### config.mk
export PLATFORM = asap7
export DESIGN_NAME = conv_stream_aligner
export DESIGN_NICKNAME = d
export VERILOG_FILES = /design/src/rtl/conv_pkg.sv /design/src/rtl/raster_counter.sv /design/src/rtl/conv_stream_aligner.sv
export SDC_FILE = /design/constraint.sdc
export NUM_CORES = 1
export LEC_CHECK = 0
export BUFFER_PORTS_ARGS = -buffer_cell BUFx2_ASAP7_75t_R
export CORE_ASPECT_RATIO = 1.1
export CORE_MARGIN = 1
export CORE_UTILIZATION = 35
export CORNER = BC
export CTS_BUF_LIST = BUFx4_ASAP7_75t_R BUFx8_ASAP7_75t_R
export CTS_CLUSTER_SIZE = 40
export DETAILED_ROUTE_END_ITERATION = 10
export PLACE_DENSITY_LB_ADDON = 0.05
export SKIP_LAST_GASP = 1
export SYNTH_ARGS = -nofsm -noshare
export SYNTH_HDL_FRONTEND = slang
export SYNTH_HIERARCHICAL = 1
export SYNTH_MINIMUM_KEEP_SIZE = 0
export SYNTH_SLANG_ARGS = --single-unit
### constraint.sdc
# times in ps, capacitances in fF
create_clock -name i_clk -period 530 [get_ports i_clk]
set_clock_uncertainty 15 [all_clocks]
set_input_delay 106 -clock i_clk [delete_from_list [all_inputs] [get_ports i_clk]]
set_output_delay 106 -clock i_clk [all_outputs]
set_load 5 [all_outputs]
### src/rtl/conv_pkg.sv
// rtl/conv_pkg.sv - shared types and default geometry for the convolution pipeline
package conv_pkg;

   typedef enum logic [1:0] {
      IDLE,
      PRIME,
      RUN,
      FLUSH
   } state_t;

   localparam int DEF_ROW_LENGTH = 1280;
   localparam int DEF_NUM_ROWS   = 960;
   localparam int DEF_WIDTH      = 12;

endpackage

### src/rtl/raster_counter.sv
// rtl/raster_counter.sv - column/row raster position counter with wrap at frame end
module raster_counter #(
   parameter  int COLS = 4,
   parameter  int ROWS = 3,
   localparam int CW   = $clog2(COLS),
   localparam int RW   = $clog2(ROWS)
) (
   input  logic          i_clk,
   input  logic          i_rst_n,
   input  logic          inc,
   input  logic          clr,
   output logic [CW-1:0] col,
   output logic [RW-1:0] row,
   output logic          last_col,
   output logic          last_row
);

   assign last_col = (col == CW'(COLS - 1));
   assign last_row = (row == RW'(ROWS - 1));

   // clr restarts the raster; a simultaneous inc makes the current beat position (0,0)
   always_ff @(posedge i_clk or negedge i_rst_n) begin
      if (!i_rst_n) begin
         col <= '0;
         row <= '0;
      end else if (clr) begin
         row <= '0;
         col <= inc ? CW'(1) : '0;
      end else if (inc) begin
         if (last_col) begin
            col <= '0;
            row <= last_row ? '0 : row + 1'b1;
         end else begin
            col <= col + 1'b1;
         end
      end
   end

endmodule

### src/rtl/conv_stream_aligner.sv
// rtl/conv_stream_aligner.sv - re-centres 3x3 convolution output onto the pixel grid,
// zeroes borders and completes each frame with trailing pixels.
module conv_stream_aligner
   import conv_pkg::*;
#(
   parameter int ROW_LENGTH = DEF_ROW_LENGTH,
   parameter int NUM_ROWS   = DEF_NUM_ROWS,
   parameter int WIDTH      = DEF_WIDTH
) (
   input  logic             i_clk,
   input  logic             i_rst_n,
   input  logic             i_valid,
   input  logic             i_sof,
   input  logic [WIDTH-1:0] i_conv,
   output logic [WIDTH-1:0] o_data,
   output logic             o_valid,
   output logic             o_sof,
   output logic             o_eol,
   output logic             o_eof,
   output logic             o_busy,
   output logic             o_err
);

   localparam int CW = $clog2(ROW_LENGTH);
   localparam int RW = $clog2(NUM_ROWS);

   state_t           r_state;
   state_t           w_next;
   logic             w_start;
   logic             w_in_inc;
   logic             w_restart;
   logic             w_emit;
   logic             w_err_set;
   logic             w_border;

   logic [CW-1:0]    w_in_col;
   logic [RW-1:0]    w_in_row;
   logic             w_in_last_col;
   logic             w_in_last_row;
   logic [CW-1:0]    w_out_col;
   logic [RW-1:0]    w_out_row;
   logic             w_out_last_col;
   logic             w_out_last_row;

   logic [WIDTH-1:0] r_data;
   logic             r_valid;
   logic             r_sof;
   logic             r_eol;
   logic             r_eof;
   logic             r_busy;
   logic             r_err;

   assign w_start = i_valid & i_sof;

   raster_counter #(.COLS(ROW_LENGTH), .ROWS(NUM_ROWS)) u_in_pos (
      .i_clk    (i_clk),
      .i_rst_n  (i_rst_n),
      .inc      (w_in_inc),
      .clr      (w_restart),
      .col      (w_in_col),
      .row      (w_in_row),
      .last_col (w_in_last_col),
      .last_row (w_in_last_row)
   );

   // Output pixels are produced in strict raster order, so a plain counter gives (y,x)
   raster_counter #(.COLS(ROW_LENGTH), .ROWS(NUM_ROWS)) u_out_pos (
      .i_clk    (i_clk),
      .i_rst_n  (i_rst_n),
      .inc      (w_emit),
      .clr      (w_restart),
      .col      (w_out_col),
      .row      (w_out_row),
      .last_col (w_out_last_col),
      .last_row (w_out_last_row)
   );

   always_ff @(posedge i_clk or negedge i_rst_n) begin
      if (!i_rst_n) r_state <= IDLE;
      else          r_state <= w_next;
   end

   always_comb begin
      w_next    = r_state;
      w_in_inc  = 1'b0;
      w_restart = 1'b0;
      w_emit    = 1'b0;
      w_err_set = 1'b0;
      case (r_state)
         IDLE: begin
            if (w_start) begin
               w_next   = PRIME;
               w_in_inc = 1'b1;
            end
         end
         PRIME, RUN: begin
            if (w_start) begin
               w_next    = PRIME;
               w_in_inc  = 1'b1;
               w_restart = 1'b1;
               w_err_set = 1'b1;
            end else if (i_valid) begin
               w_in_inc = 1'b1;
               if (r_state == PRIME) begin
                  if (w_in_last_col) w_next = RUN;
               end else begin
                  // column 0 of row 1 has nothing pending; later rows owe the previous trailing pixel
                  w_emit = (w_in_col != '0) || (w_in_row != RW'(1));
                  if (w_in_last_col && w_in_last_row) w_next = FLUSH;
               end
            end else if (w_in_col != '0) begin
               w_err_set = 1'b1;
            end
         end
         FLUSH: begin
            if (w_start) begin
               w_next    = PRIME;
               w_in_inc  = 1'b1;
               w_restart = 1'b1;
               w_err_set = 1'b1;
            end else begin
               w_emit    = 1'b1;
               w_err_set = i_valid;
               if (w_out_last_col && w_out_last_row) w_next = IDLE;
            end
         end
         default: w_next = IDLE;
      endcase
   end

   assign w_border = (w_out_row == '0) || (w_out_col == '0) || w_out_last_row || w_out_last_col;

   always_ff @(posedge i_clk or negedge i_rst_n) begin
      if (!i_rst_n) begin
         r_data  <= '0;
         r_valid <= 1'b0;
         r_sof   <= 1'b0;
         r_eol   <= 1'b0;
         r_eof   <= 1'b0;
         r_busy  <= 1'b0;
         r_err   <= 1'b0;
      end else begin
         r_data  <= (w_emit && (r_state == RUN) && !w_border) ? i_conv : '0;
         r_valid <= w_emit;
         r_sof   <= w_emit && (w_out_col == '0) && (w_out_row == '0);
         r_eol   <= w_emit && w_out_last_col;
         r_eof   <= w_emit && w_out_last_col && w_out_last_row;
         r_busy  <= (r_state != IDLE);
         r_err   <= r_err | w_err_set;
      end
   end

   assign o_data  = r_data;
   assign o_valid = r_valid;
   assign o_sof   = r_sof;
   assign o_eol   = r_eol;
   assign o_eof   = r_eof;
   assign o_busy  = r_busy;
   assign o_err   = r_err;

endmodule

==> impl_metrics.py, run 1 <==
metrics = {
    "sta": {
        "fmax_mhz": 2930,
        "tns_ps": 0,
        "min_period_ps": 342,
        "worstMarginPinSlew_ps": 208,
        "grt_setup_unrepaired": "no",
        "hold_viol_final": 0,
        "drv_slew": 0,
        "setup_viol": 0,
        "slew_headroom_pct": 35.1,
        "post-route-period-util_pct": 64.5,
    },
    "clocking": {
        "cts_tree": "built",
        "numCtsBuffers": 9,
        "root_buffer": "BUFx4",
        "clock_sinks": 62,
        "insertion_delay_ps": 47,
        "cts_setup_buffers": 0,
        "cts-resized-gates": 0,
        "cts_buffer_depth": 2,
        "clkSlewWorstSetupHoldPaths_ps": 17,
        "cts_hold_buf": 0,
        "cts_max_level": 3,
    },
    "floorplan": {
        "design.core.area_um2": 144,
        "die_h_um": 14.8,
        "dieWidth_um": 13.6,
        "die_area_um2": 200,
        "fp-row-count": 46,
        "start_util_pct": 36.0,
        "ioPinCount": 34,
    },
    "pwr": {
        "pwr-share-comb_pct": 13.7,
        "power.net_switching_mw": 0.103,
        "power_density_mw_per_mm2": 4580,
        "ir_worst_vdd_uv": 1220,
        "sw_frac_of_total_pct": 38.0,
        "cell_internal_pwr_mw": 0.169,
        "leakage_nw": 29.5,
        "power_frac_clock_pct": 45.5,
        "total_power_mw": 0.272,
        "sequentialPowerShare_pct": 40.8,
    },
    "grt": {
        "grt_pass1_wl_mm": 1.55,
        "grt_max_degree": 63,
        "first_global_vias": 3212,
        "grt-ovfl-total": 0,
        "grtUsageTotal_pct": 6.24,
    },
    "cells_and_area": {
        "antenna_cells": 0,
        "drive_gt1_share_pct": 25.9,
        "layout.nets": 486,
        "area_growth_pct": 14.9,
    },
    "placement": {
        "gp_congestion": 0.522,
        "dp_hpwl_um": 701,
        "port_buffers": 33,
    },
    "synthesis": {
        "yosysSeqAreaShare_pct": 45.4,
        "syn_inst": 381,
        "yosysMostFrequentCell": "INVx1",
        "yosys-top-cells-count": "INVx1, DFFASRHQNx1, AND3x1, AO21x1",
        "ys_ff_latch": 62,
        "syn_area_um2": 51.7,
        "netlist_top_cells_area": "DFFASRHQNx1, INVx1, OR4x1",
        "synth_top_area_share_pct": 45.4,
        "ys_dominant_reg_cell": "DFFASRHQNx1",
        "synth_top_cell_by_area": "DFFASRHQNx1",
        "yosysUniqueCellTypes": 39,
        "synthArstFlopShare_pct": 100,
        "yosys_warnings": 34,
        "syn_avg_cell_area_um2": 0.136,
    },
    "setup_path": {
        "crit_fanout": 10,
        "path_class": "primary input to flop",
        "path_buf_inv": 4,
        "worstPathArrival_ps": 360,
        "worstPathCellList": "BUFx2, INVx1, OR4x1, AO32x2, INVx1, INVx1, OR5x2, NAND2x1, AND5x1, OR2x2",
        "cpPeakStageDelay_ps": 46,
        "slowest_stage": "OR5x2",
        "crit_required_ps": 548,
        "setup.worst_path.end_class": "flop",
        "critPathTopFamily": "simple AND/OR/NAND/NOR gates",
        "startpoint_type": "primary input",
        "critPathMostFrequentCell": "INVx1",
    },
    "route": {
        "wl_um": 964,
        "final_antenna_net_count": 0,
        "vias": 3529,
        "drt-pass1-iter-count": 3,
        "dr_wl_m4_um": 59,
        "dr_wl_m3_um": 434,
        "drt_iter0_drc": 66,
        "post_drt_wl_per_cell_um": 1.70,
        "drt-m2-wl_um": 436,
        "drc_errors": 0,
        "vias_per_cell": 6.22,
    },
    "hold_path": {
        "hold_path_class": "flop to flop",
    },
    "job": {
        "max_cap_viol_count": 0,
    },
    "outcome": {
        "status": "complete, no violations",
    },
}
cell families after synthesis:
kind of cell | after synthesis | synth area share (%)
xor gates and xnor gates | 13 | 4.09
and+or+nand+nor | 155 | 29.1
AOI/OAI and AO/OA | 54 | 11.3
other | 3 | 0.254
buffers and inverters | 94 | 9.81
DFF | 62 | 45.4
through the flow:
stage	hold slack, ps	cell area [um^2]	utilization [%]	std cells	worst slack (ps)
2_1_floorplan	35.6	54.3	-	440	167
3_3_place_gp	33.6	57.9	40.3	551	145
3_5_place_dp	33.6	57.9	40.3	551	142
4_1_cts	33.6	59.4	41.4	567	188
5_1_grt	36.5	59.4	41.4	567	177
6_report	32.9	59.4	41.4	567	188
worst paths after layout:
check	from	to	slack, ps	cells after the start
max	i_valid	u_out_pos/row[7]$_DFFE_PN0P_	188	10
min	o_err$_DFF_PN0_	o_err$_DFF_PN0_	33	2
max reg2reg	r_state[0]$_DFFE_PN0P_	u_out_pos/col[10]$_DFFE_PN0P_	189	7
min reg2reg	o_err$_DFF_PN0_	o_err$_DFF_PN0_	33	2
max in group asynchronous	i_rst_n	u_in_pos/row[7]$_DFFE_PN0P_	377	1
min in group asynchronous	i_rst_n	u_out_pos/row[9]$_DFFE_PN0P_	85	1
state kept, by name, indices dropped and copies added (netlist names):
name	cells
u_in_pos/col	11
u_out_pos/row	10
o_err	1
o_data	12
r_state	2
o_busy	1
o_sof	1
u_out_pos/col	11
u_in_pos/row	10
o_eol	1
o_valid	1
o_eof	1
final cells by class:
class	count	area (um^2)
Timing Repair Buffer	34	2.49
Clock buffer	9	0.919
Tie cell	62	2.71
Fill cell	754	84.1
Sequential cell	62	23.5
Multi-Input combinational cell	222	23.0
Tap cell	92	2.68
Clock inverter	7	0.598
Inverter	79	3.48
routing by layer:
layer	part of all wire [%]	global-route usage [%]	vias up
M1	-	-	1385
M7	0	0	-
M2	45	15.1	1979
M3	45	11.3	139
M4	6.1	1.96	26
M6	0	0	0
M5	3.3	2.42	0
placed cells by master (no fill, tap or decap), types with 3 or more instances in the layout:
master	synthesis	final
XNOR2x2	11	11
AND3x2	10	10
OAI21x1	13	13
OR4x1	19	19
AOI21x1	3	3
TIEHIx1	3	62
INVx1	77	77
AND4x1	12	12
INVx2	2	3
OR4x2	3	3
OA21x2	4	4
NAND2x1	13	13
AND2x2	17	17
BUFx2	5	33
AND3x1	21	21
OR5x1	6	6
DFFASRHQNx1	62	62
OR3x1	11	11
OR2x2	8	8
AND5x1	4	4
AO32x1	4	4
NOR2x1	19	19
BUFx4	0	9
AO21x2	3	3
AND4x2	4	4
AO21x1	21	21
INVx4	0	3
power by group through the flow:
stage | registers [mW] | logic (mW) | clock network [mW]
2_1_floorplan | 0.113 | 0.0302 | 0
3_3_place_gp | 0.114 | 0.0373 | 0
3_5_place_dp | 0.114 | 0.0377 | 0
4_1_cts | 0.111 | 0.0376 | 0.127
5_1_grt | 0.111 | 0.0398 | 0.133
6_report | 0.111 | 0.0373 | 0.124
worst reg2reg max path: stages (launching register included):
cell         delay [ps]
DFFASRHQNx1          67
NAND2x1              35
AND3x1               72
NOR2x1               23
OR4x1                40
OR5x1                40
XNOR2x2              23
AND2x2               14
No activity file was read; power rests on OpenSTA's default activity.
==> run 2, diff against run 1 <==
- clock period: 530 -> 285 ps (I/O delays scaled with it)
==> run 2 against run 1 <==
Non-clock buffer count grew 42. Critical path depth is the same. Worst setup slack lost 180 ps. Critical endpoint is now u_out_pos/row[4]$_DFFE_PN0P_. First-iteration DRC count grew 67%. Largest power group unchanged. Highest routed layer unchanged. Combinational power grew 140%. Sequential cell count is the same.
==> impl_metrics.py, run 2 (synthesized netlist as in run 1, its figures left out) <==
metrics = {
    "sta": {
        "hold_viol_final": 0,
        "min_period_ps": 277,
        "slew_headroom_pct": 70.4,
        "holdWs_ps": 4.07,
        "post-route-period-util_pct": 97.2,
        "drv_slew": 0,
        "setup_viol": 0,
        "fmax_mhz": 3610,
        "grt_setup_unrepaired": "no",
        "worstMarginPinSlew_ps": 94.9,
    },
    "cells_and_area": {
        "layout.nets": 528,
        "antenna_cells": 0,
        "largest_reg_flops": 12,
        "num-fill-cells": 785,
        "fin_cells": 609,
        "drive_gt1_share_pct": 33.1,
        "mostFrequentLayoutCell": "INVx1",
        "layout_common_cells": "INVx1, DFFASRHQNx1, TIEHIx1",
        "area_growth_pct": 22.5,
    },
    "route": {
        "drc_errors": 0,
        "vias": 3734,
        "final_antenna_net_count": 0,
        "post_drt_wl_per_cell_um": 1.61,
        "vias_per_cell": 6.13,
        "wl_um": 979,
        "drt_iter0_drc": 110,
        "drt-pass1-iter-count": 4,
    },
    "setup_path": {
        "crit_end": "u_out_pos/row[4]$_DFFE_PN0P_",
        "crit_fanout": 6,
        "reg2reg_from": "u_in_pos/col[9]$_DFFE_PN0P_",
        "crit_required_ps": 303,
        "path_class": "flop to flop",
        "crit_path_start": "u_in_pos/col[9]$_DFFE_PN0P_",
        "rr_worst_depth": 10,
        "startpoint_type": "flop",
        "r2r_end": "u_out_pos/row[4]$_DFFE_PN0P_",
        "worstPathArrival_ps": 295,
        "r2r_slack_ps": 8,
        "setup.worst_path.end_class": "flop",
    },
    "pwr": {
        "total_power_mw": 0.516,
        "ir_worst_vdd_uv": 2360,
        "cell_internal_pwr_mw": 0.341,
        "sequentialPowerShare_pct": 39.2,
        "sw_frac_of_total_pct": 34.0,
        "power_frac_clock_pct": 43.5,
        "leakage_nw": 34.9,
        "pwr-share-comb_pct": 17.3,
        "power.net_switching_mw": 0.175,
        "power_density_mw_per_mm2": 8140,
    },
    "floorplan": {
        "die_h_um": 14.8,
        "ioPinCount": 34,
        "design.core.area_um2": 144,
        "die_area_um2": 200,
        "start_util_pct": 36.0,
        "fp-row-count": 46,
        "dieWidth_um": 13.6,
    },
    "clocking": {
        "root_buffer": "BUFx4",
        "insertion_delay_ps": 46,
        "cts_hold_buf": 0,
        "cts_tree": "built",
        "clock_sinks": 62,
        "clkSlewWorstSetupHoldPaths_ps": 15,
        "cts_max_level": 3,
        "cts_buffer_depth": 2,
        "numCtsBuffers": 9,
    },
    "placement": {
        "port_buffers": 33,
        "dp_hpwl_um": 717,
        "dp.cells": 593,
        "gp_congestion": 0.540,
    },
    "grt": {
        "grtUsageTotal_pct": 6.27,
        "grt_max_degree": 63,
        "grt_pass1_wl_mm": 1.58,
        "first_global_vias": 3430,
        "grt-ovfl-total": 0,
    },
    "hold_path": {
        "hold_path_class": "primary input to flop",
    },
    "outcome": {
        "status": "complete, no violations",
    },
    "job": {
        "max_cap_viol_count": 0,
    },
}
## run 2: cell type report
| class | count | area [um^2] | area share, % |
|---|---|---|---|
| clock inverters | 5 | 0.292 | 0.460 |
| multi-input cells | 222 | 23.1 | 36.4 |
| well taps | 92 | 2.68 | 4.23 |
| repair buffers | 76 | 6.28 | 9.92 |
| clock buffers | 11 | 1.20 | 1.89 |
| inverters | 79 | 3.60 | 5.68 |
| flip-flops and latches | 62 | 23.5 | 37.1 |
| tie cells | 62 | 2.71 | 4.28 |
## run 2: per-layer routing
layer	vias up	global-route usage, %	wire, um
M1	1468	-	-
M2	2104	14.6	432
M3	146	11.9	453
M4	16	2.15	74
M5	0	2.15	18
M6	0	0	0
M7	-	0	0
## run 2: repair_timing
action,4_1_cts,5_1_grt
setup buffers,0,0
setup endpoints to repair,0,3
resized for setup,0,1
## run 2: power by group through the flow
stage | logic, mW | clock network [mW] | registers [mW]
2_1_floorplan | 0.0584 | 0 | 0.211
3_3_place_gp | 0.0887 | 0 | 0.207
3_5_place_dp | 0.0886 | 0 | 0.207
4_1_cts | 0.0890 | 0.230 | 0.202
5_1_grt | 0.0945 | 0.240 | 0.202
6_report | 0.0893 | 0.224 | 0.202
## run 2: how the worst min path moves through the flow
| stage | start | slack [ps] | cells past startpoint | endpoint |
|---|---|---|---|---|
| after floorplan | i_rst_n | 25 | 0 | o_busy$_DFF_PN0_ |
| after global placement | o_err$_DFF_PN0_ | 31 | 2 | o_err$_DFF_PN0_ |
| after detailed placement | o_err$_DFF_PN0_ | 31 | 2 | o_err$_DFF_PN0_ |
| after CTS | i_conv[11] | 2 | 2 | o_data[11]$_DFF_PN0_ |
| after global routing | i_conv[6] | 0.7 | 2 | o_data[6]$_DFF_PN0_ |
| final | i_conv[11] | 4 | 2 | o_data[11]$_DFF_PN0_ |
## run 2: through the flow
| step | cell area (um^2) | setup slack, ps | utilization (%) | TNS (ps) |
|---|---|---|---|---|
| after floorplan | 54.8 | -4.29 | - | -9.30 |
| after global placement | 61.8 | -4.77 | 43.1 | -9.50 |
| after detailed placement | 61.8 | -5.43 | 43.1 | -13.0 |
| after CTS | 63.3 | 4.01 | 44.1 | 0 |
| after global routing | 63.4 | 0.754 | 44.1 | 0 |
| final | 63.4 | 8.12 | 44.1 | 0 |
## run 2: critical path: stages, from the launching register on
cell	delay, ps
DFFASRHQNx1	44
INVx1	13
OR4x1	18
NOR3x1	16
AO32x2	30
INVx3	9
INVx3	5
OR5x2	44
OR5x1	39
XNOR2x1	12
AND2x4	15
==> run 3, diff against run 2 <==
- clock period: 285 -> 360 ps (I/O delays scaled with it)
==> run 3 against run 2 <==
Sequential cell count is the same. First-iteration DRC count down 19%. Sequential power decreased by 19%. Design area down 5.1%. Routed wire length up 1.0%. Combinational power down 36%. Cell count decreased by 5.9%. Critical endpoint is now u_out_pos/row[7]$_DFFE_PN0P_. Via count is 5.0% lower. Critical path type unchanged.
==> impl_metrics.py, run 3 (synthesized netlist as in run 1, its figures left out) <==
metrics = {
    "outcome": {
        "status": "complete, no violations",
    },
    "clocking": {
        "cts_tree": "built",
        "cts_max_level": 3,
        "root_buffer": "BUFx4",
        "insertion_delay_ps": 49,
        "cts-resized-gates": 0,
        "cts_buffer_depth": 2,
        "numCtsBuffers": 9,
        "cts_hold_buf": 0,
        "clkSlewWorstSetupHoldPaths_ps": 20,
        "cts_setup_buffers": 0,
        "clock_sinks": 62,
    },
    "sta": {
        "tns_ps": 0,
        "fmax_mhz": 3020,
        "worstMarginPinSlew_ps": 106,
        "holdWs_ps": 15.3,
        "setup_slack_ps": 29.3,
        "post-route-period-util_pct": 91.9,
        "setup_viol": 0,
        "min_period_ps": 331,
        "grt_setup_unrepaired": "no",
        "hold_viol_final": 0,
        "drv_slew": 0,
        "slew_headroom_pct": 66.8,
    },
    "pwr": {
        "ir_worst_vdd_uv": 2600,
        "leakage_nw": 30.2,
        "total_power_mw": 0.414,
        "power_density_mw_per_mm2": 6880,
    },
    "cells_and_area": {
        "fin_util_pct": 41.9,
        "layout_common_cells": "INVx1, DFFASRHQNx1, TIEHIx1",
        "area_growth_pct": 16.2,
        "final_cell_area_um2": 60.1,
        "drive_gt1_share_pct": 26.8,
        "num-fill-cells": 758,
        "largest_reg_flops": 12,
        "antenna_cells": 0,
        "fin_cells": 573,
        "mostFrequentLayoutCell": "INVx1",
        "layout.nets": 492,
    },
    "setup_path": {
        "reg2reg_from": "u_in_pos/col[8]$_DFFE_PN0P_",
        "path_buf_inv": 3,
        "setup.worst_path.end_class": "flop",
        "r2r_end": "u_out_pos/row[7]$_DFFE_PN0P_",
        "worstPathCellList": "INVx1, OR4x1, NOR3x1, AO32x2, INVx1, INVx1, OR5x2, NAND2x1, AND5x1, OR2x2",
        "rr_worst_depth": 10,
        "crit_end": "u_out_pos/row[7]$_DFFE_PN0P_",
        "crit_cells": 10,
        "critPathTopFamily": "simple AND/OR/NAND/NOR gates",
        "slowest_stage": "DFFASRHQNx1",
        "startpoint_type": "flop",
        "path_class": "flop to flop",
        "crit_fanout": 6,
        "critPathMostFrequentCell": "INVx1",
        "worstPathArrival_ps": 350,
        "cpPeakStageDelay_ps": 52,
        "r2r_slack_ps": 29,
        "crit_required_ps": 379,
        "crit_path_start": "u_in_pos/col[8]$_DFFE_PN0P_",
    },
    "floorplan": {
        "dieWidth_um": 13.6,
        "die_area_um2": 200,
        "start_util_pct": 36.0,
        "ioPinCount": 34,
        "design.core.area_um2": 144,
        "fp-row-count": 46,
        "die_h_um": 14.8,
    },
    "placement": {
        "port_buffers": 33,
        "pre_cts_ws_ps": 17.3,
        "dp.cells": 557,
        "gp_congestion": 0.517,
        "dp_hpwl_um": 731,
        "post_dp_cell_area_um2": 58.5,
    },
    "route": {
        "post_drt_wl_per_cell_um": 1.73,
        "drt-pass1-iter-count": 3,
        "vias": 3547,
        "drc_errors": 0,
        "drt_iter0_drc": 89,
        "wl_um": 989,
        "vias_per_cell": 6.19,
        "final_antenna_net_count": 0,
    },
    "hold_path": {
        "hold_path_class": "primary input to flop",
    },
    "job": {
        "max_cap_viol_count": 0,
    },
    "grt": {
        "grt_max_degree": 37,
        "grt_pass1_wl_mm": 1.61,
        "grt-ovfl-total": 0,
        "first_global_vias": 3283,
        "grtUsageTotal_pct": 6.44,
    },
}
run 3: cell count changes in the layout (fill, tap and decap cells not counted), sizes merged:
cell  change
BUF      -37
INV       +1
run 3: cell type report:
class	count	area, um^2	area share [%]
inverter	79	3.48	5.80
clock inverter	6	0.539	0.897
tap	92	2.68	4.46
sequential	62	23.5	39.1
multi-input combinational	222	23.0	38.3
clock buffer	10	1.09	1.82
timing repair buffer	40	3.08	5.12
tie	62	2.71	4.51
run 3: worst min-delay path by stage:
stage	from	endpoint	slack, ps	depth (start not counted)
2_1_floorplan	u_out_pos/row[3]$_DFFE_PN0P_	u_out_pos/row[3]$_DFFE_PN0P_	36	2
3_3_place_gp	o_err$_DFF_PN0_	o_err$_DFF_PN0_	33	2
6_report	i_conv[3]	o_data[3]$_DFF_PN0_	15	2
3_5_place_dp	o_err$_DFF_PN0_	o_err$_DFF_PN0_	33	2
5_1_grt	i_conv[1]	o_data[1]$_DFF_PN0_	11	2
4_1_cts	i_conv[1]	o_data[1]$_DFF_PN0_	15	2
run 3: where the power goes:
| group | internal, mW | leakage [nW] | switching, mW |
|---|---|---|---|
| combinational | 0.0221 | 22.6 | 0.0353 |
| sequential | 0.156 | 6.32 | 0.00698 |
| clock | 0.0829 | 1.24 | 0.110 |
run 3: per-layer routing:
layer / vias to the layer above / wire [um] / GRT usage, %
M3: 139 / 460 / 11.8
M5: 0 / 31 / 2.46
M7: - / 0 / 0
M1: 1396 / - / -
M2: 1986 / 430 / 15.5
M6: 0 / 0 / 0
M4: 26 / 67 / 2.00
